[config.mk]
export PLATFORM = ihp-sg13g2
export DESIGN_NAME = and8_rr_arbiter
export DESIGN_NICKNAME = d
export VERILOG_FILES = /design/src/rtl/and8_rr_arbiter.sv
export SDC_FILE = /design/constraint.sdc
export NUM_CORES = 1
export LEC_CHECK = 0
export BUFFER_PORTS_ARGS = -buffer_cell sg13g2_buf_2
export CAP_MARGIN = 40
export CORE_UTILIZATION = 52
export DETAILED_ROUTE_END_ITERATION = 6
export PLACE_DENSITY = 0.88
export REMOVE_ABC_BUFFERS = 1
export SLEW_MARGIN = 20
export SYNTH_ARGS = -nofsm -noshare
export SYNTH_HDL_FRONTEND = slang
export SYNTH_SLANG_ARGS = --single-unit
[constraint.sdc]
create_clock -name clk -period 3.3 [get_ports clk]
set_clock_uncertainty 0.05 [all_clocks]
set_input_delay 0.495 -clock clk [delete_from_list [all_inputs] [get_ports clk]]
set_output_delay 0.495 -clock clk [all_outputs]
set_load 0.02 [all_outputs]
[src/rtl/and8_rr_arbiter.sv]
// Round-robin arbiter that time-shares one 8-bit AND bank among NREQ
// requesters and presents each result on a registered valid/ready channel
// tagged with the index of the requester that produced it.

// Shared datapath: plain 8-bit bitwise AND.
module and8_gate (
   input  logic [7:0] a,
   input  logic [7:0] b,
   output logic [7:0] y
);

   assign y = a & b;

endmodule

// state   | meaning
// --------+------------------------------------------------------------
// S_EMPTY | no result held; out_valid=0; a new grant may be issued
// S_FULL  | result held on out/out_id; out_valid=1; grant only on a pop
module and8_rr_arbiter #(
   parameter int NREQ = 4,
   parameter int IDW  = 2
) (
   input  logic              clk,
   input  logic              reset,
   input  logic [NREQ-1:0]   req,
   input  logic [8*NREQ-1:0] in1_bus,
   input  logic [8*NREQ-1:0] in2_bus,
   output logic [NREQ-1:0]   gnt,
   output logic [7:0]        out,
   output logic [IDW-1:0]    out_id,
   output logic              out_valid,
   input  logic              out_ready
);

   typedef enum logic {
      S_EMPTY = 1'b0,
      S_FULL  = 1'b1
   } state_t;

   state_t         state;
   state_t         state_nxt;
   logic [IDW-1:0] ptr;
   logic [IDW-1:0] ptr_nxt;
   logic [IDW-1:0] gnt_idx;
   logic           gnt_any;
   logic           accept;
   logic           grant;
   logic [7:0]     op_a;
   logic [7:0]     op_b;
   logic [7:0]     and_y;

   assign out_valid = (state == S_FULL);
   assign accept    = (state == S_EMPTY) || (out_valid && out_ready);
   assign grant     = accept && gnt_any && !reset;

   // Pick the first requester at or after ptr (wrapping) and steer its operands.
   always_comb begin
      gnt_any = 1'b0;
      gnt_idx = '0;
      op_a    = '0;
      op_b    = '0;
      for (int d = 0; d < NREQ; d++) begin
         for (int k = 0; k < NREQ; k++) begin
            if (!gnt_any && req[k] && (((int'(ptr) + d) % NREQ) == k)) begin
               gnt_any = 1'b1;
               gnt_idx = IDW'(k);
               op_a    = in1_bus[8*k +: 8];
               op_b    = in2_bus[8*k +: 8];
            end
         end
      end
   end

   // One-hot grant, suppressed when the output slot cannot take a result.
   always_comb begin
      gnt = '0;
      for (int k = 0; k < NREQ; k++) begin
         gnt[k] = grant && (gnt_idx == IDW'(k));
      end
   end

   and8_gate u_and8 (
      .a (op_a),
      .b (op_b),
      .y (and_y)
   );

   // Next state and pointer; a pop with a simultaneous grant stays FULL.
   always_comb begin
      state_nxt = state;
      ptr_nxt   = ptr;
      if (grant) begin
         state_nxt = S_FULL;
         ptr_nxt   = (gnt_idx == IDW'(NREQ - 1)) ? '0 : gnt_idx + 1'b1;
      end else if (accept) begin
         state_nxt = S_EMPTY;
      end
   end

   // State, pointer and result registers; result only loads on a grant.
   always_ff @(posedge clk) begin
      if (reset) begin
         state  <= S_EMPTY;
         ptr    <= '0;
         out    <= 8'h00;
         out_id <= '0;
      end else begin
         state <= state_nxt;
         ptr   <= ptr_nxt;
         if (grant) begin
            out    <= and_y;
            out_id <= gnt_idx;
         end
      end
   end

endmodule
# After elaboration in Yosys (flattened, before gate mapping)

Index checks and enable logic that the tools add are counted.

Register bits: 13
Bits in latches: 0
Bits in writable memories: 0
ROM bits: 0
Input bits: 71
Output and inout port bits: 15
Word-level logic and storage cells: 158
Memories: 0

Add/subtract/negate cells: 4
$mul: 0
Div/mod/pow operators: 0
Order comparisons: 0
Equal/unequal tests: 15
Shifts and indexed selects: 0
Mux-type cells: 66
Bitwise logic cells: 5
Reduce and logical (&&, ||, !) cells: 64

Operators by type and width:

| cell                  | count |
|---|---|
| $mux W8               | 32 |
| $logic_not A32 Y1     | 4 |
| $logic_and A1 B1 Y1   | 38 |
| $mux W2               | 15 |
| $mux W1               | 19 |
| $eq A3 B3 Y1 const B  | 6 |
| $logic_not A1 Y1      | 16 |
| $eq A3 B2 Y1 const B  | 3 |
| $and A8 B8 Y8         | 1 |
| $eq A2 B2 Y1 const B  | 4 |
| $reduce_or A2 Y1      | 3 |
| $add A2 B1 Y2 const B | 2 |
| $add A2 B2 Y2 const B | 2 |
| $eq A2 B1 Y1 const B  | 2 |
| $and A1 B1 Y1 const A | 3 |
| $logic_not A2 Y1      | 1 |
| $reduce_bool A2 Y1    | 1 |
| $logic_or A1 B1 Y1    | 1 |
| $not A1 Y1            | 1 |

# Depth between registers and ports, before layout

Gate-level depths: netlist of run 1.

Word-level depth: 66
Depth in mapped cells: 8
Gate-level depth less buffers: 5

# Modules after synthesis

A second synthesis of run 1 with hierarchy kept.

Cells, all modules: 169
Area, all modules: 2,078.5 µm²

Modules (own cells, without submodules):

| module          | times used | cells an instance | area each (µm²) | sequential area each (µm²) |
|---|---|---|---|---|
| and8_rr_arbiter | 1          | 161               | 2,006.0         | 636.9 |
| and8_gate       | 1          | 8                 | 72.6            | 0.0 |

# Least setup slack after synthesis of run 1

No wires, ideal clock.

Path type: input-to-output
Start point: input out_ready
End point: output gnt[0]
Data arrival time: 1,257 ps
Data required time: 2,755 ps
Path slack: 1,498 ps
Cell stages on the path: 6
Buffers on the path: 2
Cell sequence: nand2b_1 > and3_1 > buf_2 > buf_1 > nand2_1 > nor3_1

Cells in the longest elaborated chain, start to end: 5

Ends and longest elaborated chain:

| what                             | RTL line | RTL |
|---|---|---|
| from (decl)                      | 33       | `input logic out_ready` |
| $logic_and A1 B1 Y1              | 54       | `assign accept = (state == S_EMPTY) \|\| (out_valid && out_ready);` |
| $logic_or A1 B1 Y1               | 54       |  |
| $logic_and A1 B1 Y1 (2 in a row) | 55       | `assign grant = accept && gnt_any && !reset;` |
| $logic_and A1 B1 Y1              | 79       | `gnt[k] = grant && (gnt_idx == IDW'(k));` |
| to (decl)                        | 29       | `output logic [NREQ-1:0] gnt,` |

No other way between the ends.

# Final worst setup path of run 1

Start point: register ptr[1]
End point: output gnt[3]

Cells in the longest elaborated chain, start to end: 66
Elaborated cells between the ends (all ways): 106
Classes of those cells: add/sub: 3; eq/ne: 13; mux: 31; bitwise: 3; reduce/logical: 56

Ends and longest elaborated chain:

| what                             | RTL line | RTL |
|---|---|---|
| from (decl)                      | 43       | `logic [IDW-1:0] ptr;` |
| from (signal assigned)           | 110      | `ptr <= ptr_nxt;` |
| $logic_not A32 Y1                | 65       | `if (!gnt_any && req[k] && (((int'(ptr) + d) % NREQ) == k)) begin` |
| $logic_and A1 B1 Y1              | 65       |  |
| $mux W1                          | 65       |  |
| $logic_not A1 Y1                 | 65       |  |
| $logic_and A1 B1 Y1 (2 in a row) | 65       |  |
| $mux W1                          | 65       |  |
| $logic_not A1 Y1                 | 65       |  |
| $logic_and A1 B1 Y1 (2 in a row) | 65       |  |
| (+45 left out)                   | -        |  |
| $logic_not A1 Y1                 | 65       |  |
| $logic_and A1 B1 Y1 (2 in a row) | 65       |  |
| $mux W1                          | 65       |  |
| $logic_not A1 Y1                 | 65       |  |
| $logic_and A1 B1 Y1 (2 in a row) | 65       |  |
| $mux W1                          | 65       |  |
| $logic_and A1 B1 Y1 (2 in a row) | 55       |  |
| $logic_and A1 B1 Y1 *            | 79       |  |

Every way passes the cells marked *; elsewhere a longest branch is shown, timed or not.

==> results.yml, run 1 <==
floorplan:
  io_pins: 86
  initial_core_util: 0.5434
  row_count: 18
  coreArea_sq_um: 4768
  dieArea_sq_um: 11150
  die-width_um: 105.6
  tap_cells: 0
  die_h_um: 105.6
power:
  p_leak_nw: 96.60
  ir_drop_v: 0.003701
  finalPower_uw: 459.6
  power_density_nw_per_um2: 132.1
timing:
  period_share: 0.6338
  finalHoldViolations: 0
  setup_tns_ns: 0
  holdWs_ns: 0.2357
  setup_ws_ns: 1.208
  fin_crit_ns: 2.092
  max_freq_mhz: 478.1
  rsz0062_at_grt: "false"
  maxSlewViolCount: 0
  setup_violations: 0
  drv_fanout: 0
  relSlewSlack: 0.7711
  worst_slew_pin_slew_ns: 0.5739
synthesis:
  netlist_area_sq_um: 2591
  yosys_warnings: 1
  ys.flop_type: "dfrbpq_1"
  synth_largest_area_cell: "dfrbpq_1"
  synth_seq_cells: 13
  ys_types: 24
  netlist_top_cells_area: "dfrbpq_1 (25%), a221oi_1 (19%), nand2_1 (11%)"
  synth_top_cell_area_share: 0.2458
  netlist_instances: 214
  yosysSeqAreaShare: 0.2458
  avgSynthCellArea_sq_um: 12.11
clock_network:
  htree_num_levels: 1
  tritoncts: "done"
  cts_setup_buffers: 0
  clk_latency_ns: 0.18
  clkSinkCount: 13
  ctsResizeCount: 0
  numCtsBuffers: 3
  ctsRootBufferMaster: "buf_4"
  cts.reportedPaths.clkPinSlew_ns: 0.05
  cts_hold_buf: 0
  cts_buffer_depth: 2
place:
  dpl_cell_area_sq_um: 3429
  place.gp.congestion: 0.5922
  dp_hpwl_mm: 6.619
  place_ws_ns: 1.329
  portBuffers: 85
  place_inst: 311
global_route:
  grt_pass1_vias: 1868
  grt_max_degree: 9
  antenna_found_initial: 0
  grt-ovfl-total: 0
  grt_pass1_wl_mm: 11.99
  grt_use_total: 0.09622
drt:
  viasPerCell: 5.962
  num_vias: 1878
  wire_per_inst_um: 24.03
  drt.antenna.violating_nets: 0
  drc: 0
  dr.pass1.iters: 4
  routed_wl_mm: 7.571
  drtIter0Drc: 161
layout:
  nNetsFinal: 387
  syn2layout_area_growth_pct: 34.24
  fillers: 258
  antenna_cells: 0
  multi_input_area_sq_um: 1702
  finalNonFillerCells: 315
  final_area_sq_um: 3478
  finalCoreUtilization: 0.7295
  regArea_sq_um: 636.9
  drive_above_1_share: 0.2825
worst_setup_path:
  cp_max_fo: 8
  critPathKind: "reg -> out"
  required_ns: 2.75
  crit_arrival_ns: 1.55
  cp-end-kind: "primary output"
  worstSetupStartpointType: "flip-flop"
worst_hold_path:
  min_path_type: "reg -> reg"
job:
  max_cap_violations: 0
outcome:
  status: "completed"
metal layers:
| layer | track usage | wire length (um) | vias up | part of all wire |
|---|---|---|---|---|
| Metal2 | 0.2714 | 4087 | 806 | 0.54 |
| Metal1 | - | - | 990 | - |
| Metal4 | 0 | 399 | 0 | 0.053 |
| Metal5 | 0 | 0 | - | 0 |
| Metal3 | 0.1318 | 3085 | 82 | 0.41 |
registers in the layout, indices dropped and copies added (netlist names):
register   count
out_id         2
out            8
ptr            2
out_valid      1
kinds of logic after synthesis:
logic type | Yosys count | share of synthesized area
AOI/OAI and AO/OA | 81 | 0.3781
buffers and inverters | 34 | 0.09454
DFF | 13 | 0.2458
other | 1 | 0.002801
and+or+nand+nor | 85 | 0.2787
Yosys cell counts (5+ instances only):
cell type	instances
o21ai_1	13
inv_1	12
buf_2	7
buf_1	14
dfrbpq_1	13
nor4_1	7
a21oi_1	16
nor2b_1	5
a21o_1	15
a221oi_1	34
nor2_1	5
nor3_1	5
nand2_1	39
and2_1	12
critical path, cell delays in order (launching register included):
cell	delay, ns
dfrbpq_1	0.21
buf_1	0.17
buf_1	0.19
nor2b_1	0.06
o21ai_1	0.27
and3_1	0.27
and2_1	0.11
buf_2	0.10
cell usage in the layout, fill, tap and decap left out, drive strengths merged:
| cell type | netlist | final |
|---|---|---|
| dfrbpq | 13 | 13 |
| inv | 12 | 13 |
| a21o | 15 | 15 |
| and3 | 2 | 2 |
| nor2b | 5 | 5 |
| nor2 | 6 | 6 |
| a22oi | 3 | 3 |
| or2 | 2 | 2 |
| nand2b | 4 | 4 |
| o21ai | 13 | 13 |
| or3 | 1 | 1 |
| nand3 | 1 | 1 |
| buf | 22 | 110 |
| nand2 | 39 | 39 |
| or4 | 1 | 1 |
| and2 | 12 | 12 |
| nor3 | 5 | 5 |
| a221oi | 34 | 34 |
| nor4 | 7 | 7 |
| a21oi | 16 | 16 |
| tiehi | 1 | 13 |
cell type report:
type                       instances  share of cell area
inverter                          12             0.01878
clock inverter                     1            0.001565
tie                               13             0.02713
timing repair buffer             107              0.2676
multi-input combinational        166              0.4893
sequential                        13              0.1831
clock buffer                       3             0.01252
worst paths after layout:
| check | startpoint | depth (start not counted) | slack (ns) | endpoint |
|---|---|---|---|---|
| hold / removal | out[3] | 2 | 0.24 | out[3] |
| setup / recovery | ptr[1] | 7 | 1.21 | gnt[3] |
| hold reg to reg | out[3] | 2 | 0.24 | out[3] |
| setup reg to reg | ptr[1] | 8 | 1.45 | out[2] |
power breakdown:
group          internal (mW)  switching, mW  total [mW]
logic                 0.0676         0.0889       0.157
clock network         0.0345         0.0349      0.0694
registers              0.229        0.00483       0.234
total                  0.331          0.129       0.460
Power figures use the tool's default switching activity.
==> run 2, diff against run 1 <==
--- a/config.mk
+++ b/config.mk
@@ -7,9 +7,9 @@
 export LEC_CHECK = 0
 export BUFFER_PORTS_ARGS = -buffer_cell sg13g2_buf_2
 export CAP_MARGIN = 40
-export CORE_UTILIZATION = 52
+export CORE_UTILIZATION = 43
 export DETAILED_ROUTE_END_ITERATION = 6
-export PLACE_DENSITY = 0.88
+export PLACE_DENSITY = 0.78
 export REMOVE_ABC_BUFFERS = 1
 export SLEW_MARGIN = 20
 export SYNTH_ARGS = -nofsm -noshare
==> constraint.sdc (replaced) <==
create_clock -name clk -period 1.7 [get_ports clk]
set_clock_uncertainty 0.05 [all_clocks]
set_input_delay 0.255 -clock clk [delete_from_list [all_inputs] [get_ports clk]]
set_output_delay 0.255 -clock clk [all_outputs]
set_load 0.02 [all_outputs]
==> run 2 against run 1 <==
Via count shrank 0.91%. Sequential cell count is the same. Non-clock buffer count grew 5. Routed wire length grew 1.0%. Global-route usage shrank 1.5 points.
==> results.yml, run 2 (synthesized netlist as in run 1, its figures left out) <==
outcome:
  status: "completed"
clock_network:
  clk_latency_ns: 0.17
  cts_buffer_depth: 2
  ctsRootBufferMaster: "buf_4"
  htree_num_levels: 1
  numCtsBuffers: 3
  tritoncts: "done"
  ctsResizeCount: 0
  clkSinkCount: 13
  cts_hold_buf: 0
  cts.reportedPaths.clkPinSlew_ns: 0.05
floorplan:
  tap_cells: 0
  coreArea_sq_um: 5842
  die_h_um: 112.6
  die-width_um: 112.6
  row_count: 20
  dieArea_sq_um: 12680
  io_pins: 86
  initial_core_util: 0.4435
power:
  finalPower_uw: 899.3
  p_leak_nw: 159.0
  power_density_nw_per_um2: 255.8
  ir_drop_v: 0.002951
layout:
  drive_above_1_share: 0.2813
  top_register: "out"
  final_area_sq_um: 3516
  finalCoreUtilization: 0.6019
  fillers: 363
  reg_top3: "out x8, out_id x2, ptr x2"
  final_cell_mix: "buf_2 (86), nand2_1 (39), a221oi_1 (34), buf_1 (26), a21oi_1 (16)"
  largest_reg_flops: 8
  nNetsFinal: 392
  layout_commonest_cell: "buf_2"
  antenna_cells: 0
  finalNonFillerCells: 320
  syn2layout_area_growth_pct: 35.71
timing:
  drv_fanout: 0
  relSlewSlack: 0.8613
  max_freq_mhz: 642.6
  finalHoldViolations: 0
  period_share: 0.9154
  setup_violations: 0
  rsz0062_at_grt: "false"
  worst_slew_pin_slew_ns: 0.3477
  maxSlewViolCount: 0
  fin_crit_ns: 1.556
  setup_tns_ns: 0
place:
  dpl_cell_area_sq_um: 3460
  place.gp.congestion: 0.5939
  portBuffers: 85
  place_inst: 315
  dp_hpwl_mm: 6.597
worst_setup_path:
  cp_max_fo: 7
  path_buf_inv: 2
  required_ns: 1.39
  rrSetupSlack_ns: 0.29
  max_stage_delay_ns: 0.29
  crit_arrival_ns: 1.25
  slowest_stage: "nor2b_1"
  rr_startpoint: "ptr[1]"
  cp_top_family: "simple AND/OR/NAND/NOR gates"
  critPathKind: "reg -> out"
  timing.rr.end: "out[4]"
  worstSetupStartpointType: "flip-flop"
  rr_worst_depth: 7
  cp-end-kind: "primary output"
  crit_chain: "buf_1, nor2_1, a221oi_1, nor2b_1, and2_1, buf_2"
global_route:
  antenna_found_initial: 0
  grt_use_total: 0.08131
  grt_pass1_wl_mm: 11.65
  grt_pass1_vias: 1832
  grt-ovfl-total: 0
  grt_max_degree: 9
drt:
  wire_per_inst_um: 23.90
  routed_wl_mm: 7.648
  drt.antenna.violating_nets: 0
  viasPerCell: 5.816
  dr.pass1.iters: 4
  drc: 0
  num_vias: 1861
  drtIter0Drc: 121
worst_hold_path:
  min_path_cells: 2
  min_path_type: "in -> reg"
  hold-path-endpoint: "out_valid"
  hp-start: "reset"
job:
  max_cap_violations: 0
==> run 2: cell types whose count changed in the layout (fill, tap and decap cells not counted), sizes merged <==
cell,previous run,this run
buf,110,115
==> run 2: power by group <==
| part | switching (mW) | total [mW] | internal [mW] |
|---|---|---|---|
| sequential | 0.0107 | 0.455 | 0.444 |
| combinational | 0.173 | 0.309 | 0.136 |
| clock | 0.0685 | 0.136 | 0.0670 |
| total | 0.252 | 0.899 | 0.647 |
==> run 2: metal layers <==
metal | part of all wire | track usage | wire length, um
Metal2 | 0.53 | 0.2105 | 4065
Metal3 | 0.44 | 0.1251 | 3343
Metal4 | 0.030 | 0 | 231
Metal5 | 0.00078 | 0 | 6
==> run 2: area by class of cell <==
cell class | count | area, sq um | share of cell area
repair buffers | 112 | 968.9 | 0.2755
multi-input cells | 166 | 1702 | 0.4840
flip-flops and latches | 13 | 636.9 | 0.1811
clock inverters | 1 | 5.443 | 0.001548
inverters | 12 | 65.32 | 0.01858
clock buffers | 3 | 43.55 | 0.01238
tie cells | 13 | 94.35 | 0.02683
==> run 2: how the worst max path moves through the flow <==
stage	startpoint	endpoint	slack (ns)	depth (start not counted)
2_1_floorplan	ptr[1]	out[0]	0.10	5
3_3_place_gp	req[2]	out[4]	0.28	7
3_5_place_dp	req[2]	out[4]	0.28	7
4_1_cts	ptr[1]	gnt[3]	0.09	6
5_1_grt	ptr[1]	gnt[2]	0.05	6
6_report	ptr[1]	gnt[2]	0.14	6
==> run 2: what timing repair did <==
| action | CTS | global route |
|---|---|---|
| endpoints found under the setup margin | 0 | 2 |
| hold endpoints to repair | 0 | 0 |
| setup buffers | 0 | 1 |
==> run 2: metrics by stage <==
| step | setup WS (ns) | hold slack [ns] |
|---|---|---|
| after floorplan | 0.1026 | 0.2367 |
| after global placement | 0.2771 | 0.2244 |
| after detailed placement | 0.2814 | 0.2266 |
| after CTS | 0.09195 | 0.1593 |
| after global routing | 0.05226 | 0.1562 |
| final | 0.1439 | 0.1582 |
==> run 3, diff against run 2 <==
--- a/config.mk
+++ b/config.mk
@@ -7,9 +7,11 @@
 export LEC_CHECK = 0
 export BUFFER_PORTS_ARGS = -buffer_cell sg13g2_buf_2
 export CAP_MARGIN = 40
-export CORE_UTILIZATION = 43
+export CELL_PAD_IN_SITES_DETAIL_PLACEMENT = 1
+export CELL_PAD_IN_SITES_GLOBAL_PLACEMENT = 2
+export CORE_UTILIZATION = 23
 export DETAILED_ROUTE_END_ITERATION = 6
-export PLACE_DENSITY = 0.78
+export PLACE_DENSITY = 0.76
 export REMOVE_ABC_BUFFERS = 1
 export SLEW_MARGIN = 20
 export SYNTH_ARGS = -nofsm -noshare
==> run 3 against run 2 <==
Setup slack gained 0.011 ns. Design area grew 1.8%. First-iteration DRC count down 32%. Routed wire length rose by 21%. Critical endpoint is now gnt[3]. Largest cell class unchanged.
==> results.yml, run 3 (synthesized netlist as in run 1, its figures left out) <==
outcome:
  status: "completed"
drt:
  drtIter0Drc: 82
  wire_per_inst_um: 28.25
  drt.antenna.violating_nets: 0
  routed_wl_mm: 9.266
  num_vias: 1861
  dr.pass1.iters: 4
  viasPerCell: 5.674
  drc: 0
floorplan:
  io_pins: 86
  dieArea_sq_um: 19920
  row_count: 27
  die-width_um: 141.1
  coreArea_sq_um: 10780
  die_h_um: 141.1
  initial_core_util: 0.2404
  tap_cells: 0
timing:
  maxSlewViolCount: 0
  setup_ws_ns: 0.1548
  period_share: 0.9090
  drv_fanout: 0
  rsz0062_at_grt: "false"
  fin_crit_ns: 1.545
  setup_tns_ns: 0
  setup_violations: 0
  relSlewSlack: 0.8601
  max_freq_mhz: 647.2
  finalHoldViolations: 0
  worst_slew_pin_slew_ns: 0.3507
place:
  place.gp.congestion: 0.5307
  portBuffers: 85
  dp_hpwl_mm: 8.016
  dpl_cell_area_sq_um: 3513
  place_ws_ns: 0.1698
power:
  ir_drop_v: 0.003668
  p_leak_nw: 434.1
  finalPower_uw: 917.8
  power_density_nw_per_um2: 256.5
clock_network:
  htree_num_levels: 1
  ctsResizeCount: 0
  cts.reportedPaths.clkPinSlew_ns: 0.05
  numCtsBuffers: 3
  clkSinkCount: 13
  clk_latency_ns: 0.18
  cts_buffer_depth: 2
  tritoncts: "done"
  ctsRootBufferMaster: "buf_4"
layout:
  nNetsFinal: 400
  antenna_cells: 0
  largest_reg_flops: 8
  fillers: 851
  finalCoreUtilization: 0.3320
  drive_above_1_share: 0.2805
  multi_input_area_sq_um: 1702
  layout_commonest_cell: "buf_2"
  reg_top3: "out x8, out_id x2, ptr x2"
  final_cell_mix: "buf_2 (88), nand2_1 (39), a221oi_1 (34), buf_1 (32), a21oi_1 (16)"
  regArea_sq_um: 636.9
  syn2layout_area_growth_pct: 38.10
  top_register: "out"
  final_area_sq_um: 3578
worst_setup_path:
  critPathKind: "reg -> out"
  cp_max_fo: 8
  slowest_stage: "dfrbpq_1"
  crit_chain: "buf_1, nor2b_1, o21ai_1, and3_1, and2_1, buf_2"
  worstSetupStartpointType: "flip-flop"
  cp-end-kind: "primary output"
  max_stage_delay_ns: 0.28
  crit_arrival_ns: 1.24
  required_ns: 1.39
global_route:
  grt_max_degree: 9
  antenna_found_initial: 0
  grt-ovfl-total: 0
  grt_use_total: 0.06160
  grt_pass1_vias: 2064
  grt_pass1_wl_mm: 13.80
job:
  max_cap_violations: 0
worst_hold_path:
  min_path_type: "in -> reg"
-- run 3: power by group --
group          switching, mW  total [mW]  internal (mW)
clock                 0.0733       0.141         0.0671
sequential            0.0112       0.455          0.444
combinational          0.182       0.322          0.140
-- run 3: final timing paths --
path | from | cells after the start | slack (ns) | to
worst min-delay path | reset | 2 | 0.16 | ptr[0]
worst max-delay path | ptr[1] | 6 | 0.15 | gnt[3]
worst max register to register | ptr[1] | 6 | 0.30 | out[0]
worst min register to register | out[7] | 2 | 0.24 | out[7]
-- run 3: critical path, delay by kind of cell (launching register included) --
family / cells / cell delay, ns
buf+inv: 2 / 0.24
simple gates: 3 / 0.43
compound gates: 1 / 0.13
flops: 1 / 0.28
-- run 3: layout make-up --
cell class	count	share of cell area
clock buffer	3	0.01217
clock inverter	1	0.001521
inverter	12	0.01826
multi-input combinational	166	0.4757
sequential	13	0.1780
tie	13	0.02637
timing repair buffer	120	0.2880
-- run 3: metrics by stage --
step | std cells | hold slack [ns]
after detailed placement | 322 | 0.2282
final | 328 | 0.1581
after floorplan | 204 | 0.2367
after CTS | 326 | 0.1542
after global placement | 322 | 0.2233
after global routing | 328 | 0.1490
-- run 3: what timing repair did --
item | in CTS | in global routing
hold endpoints to repair | 0 | 0
hold buffers | 0 | 0
endpoints found under the setup margin | 0 | 2
setup buffers | 0 | 2
-- run 3: metal layers --
layer / GRT usage / routed length, um / vias to the layer above / part of all wire
Metal4: 0.001873 / 171 / 0 / 0.018
Metal5: 0 / 0 / - / 0
Metal1: - / - / 1014 / -
Metal3: 0.09936 / 4221 / 22 / 0.46
Metal2: 0.1513 / 4873 / 825 / 0.53
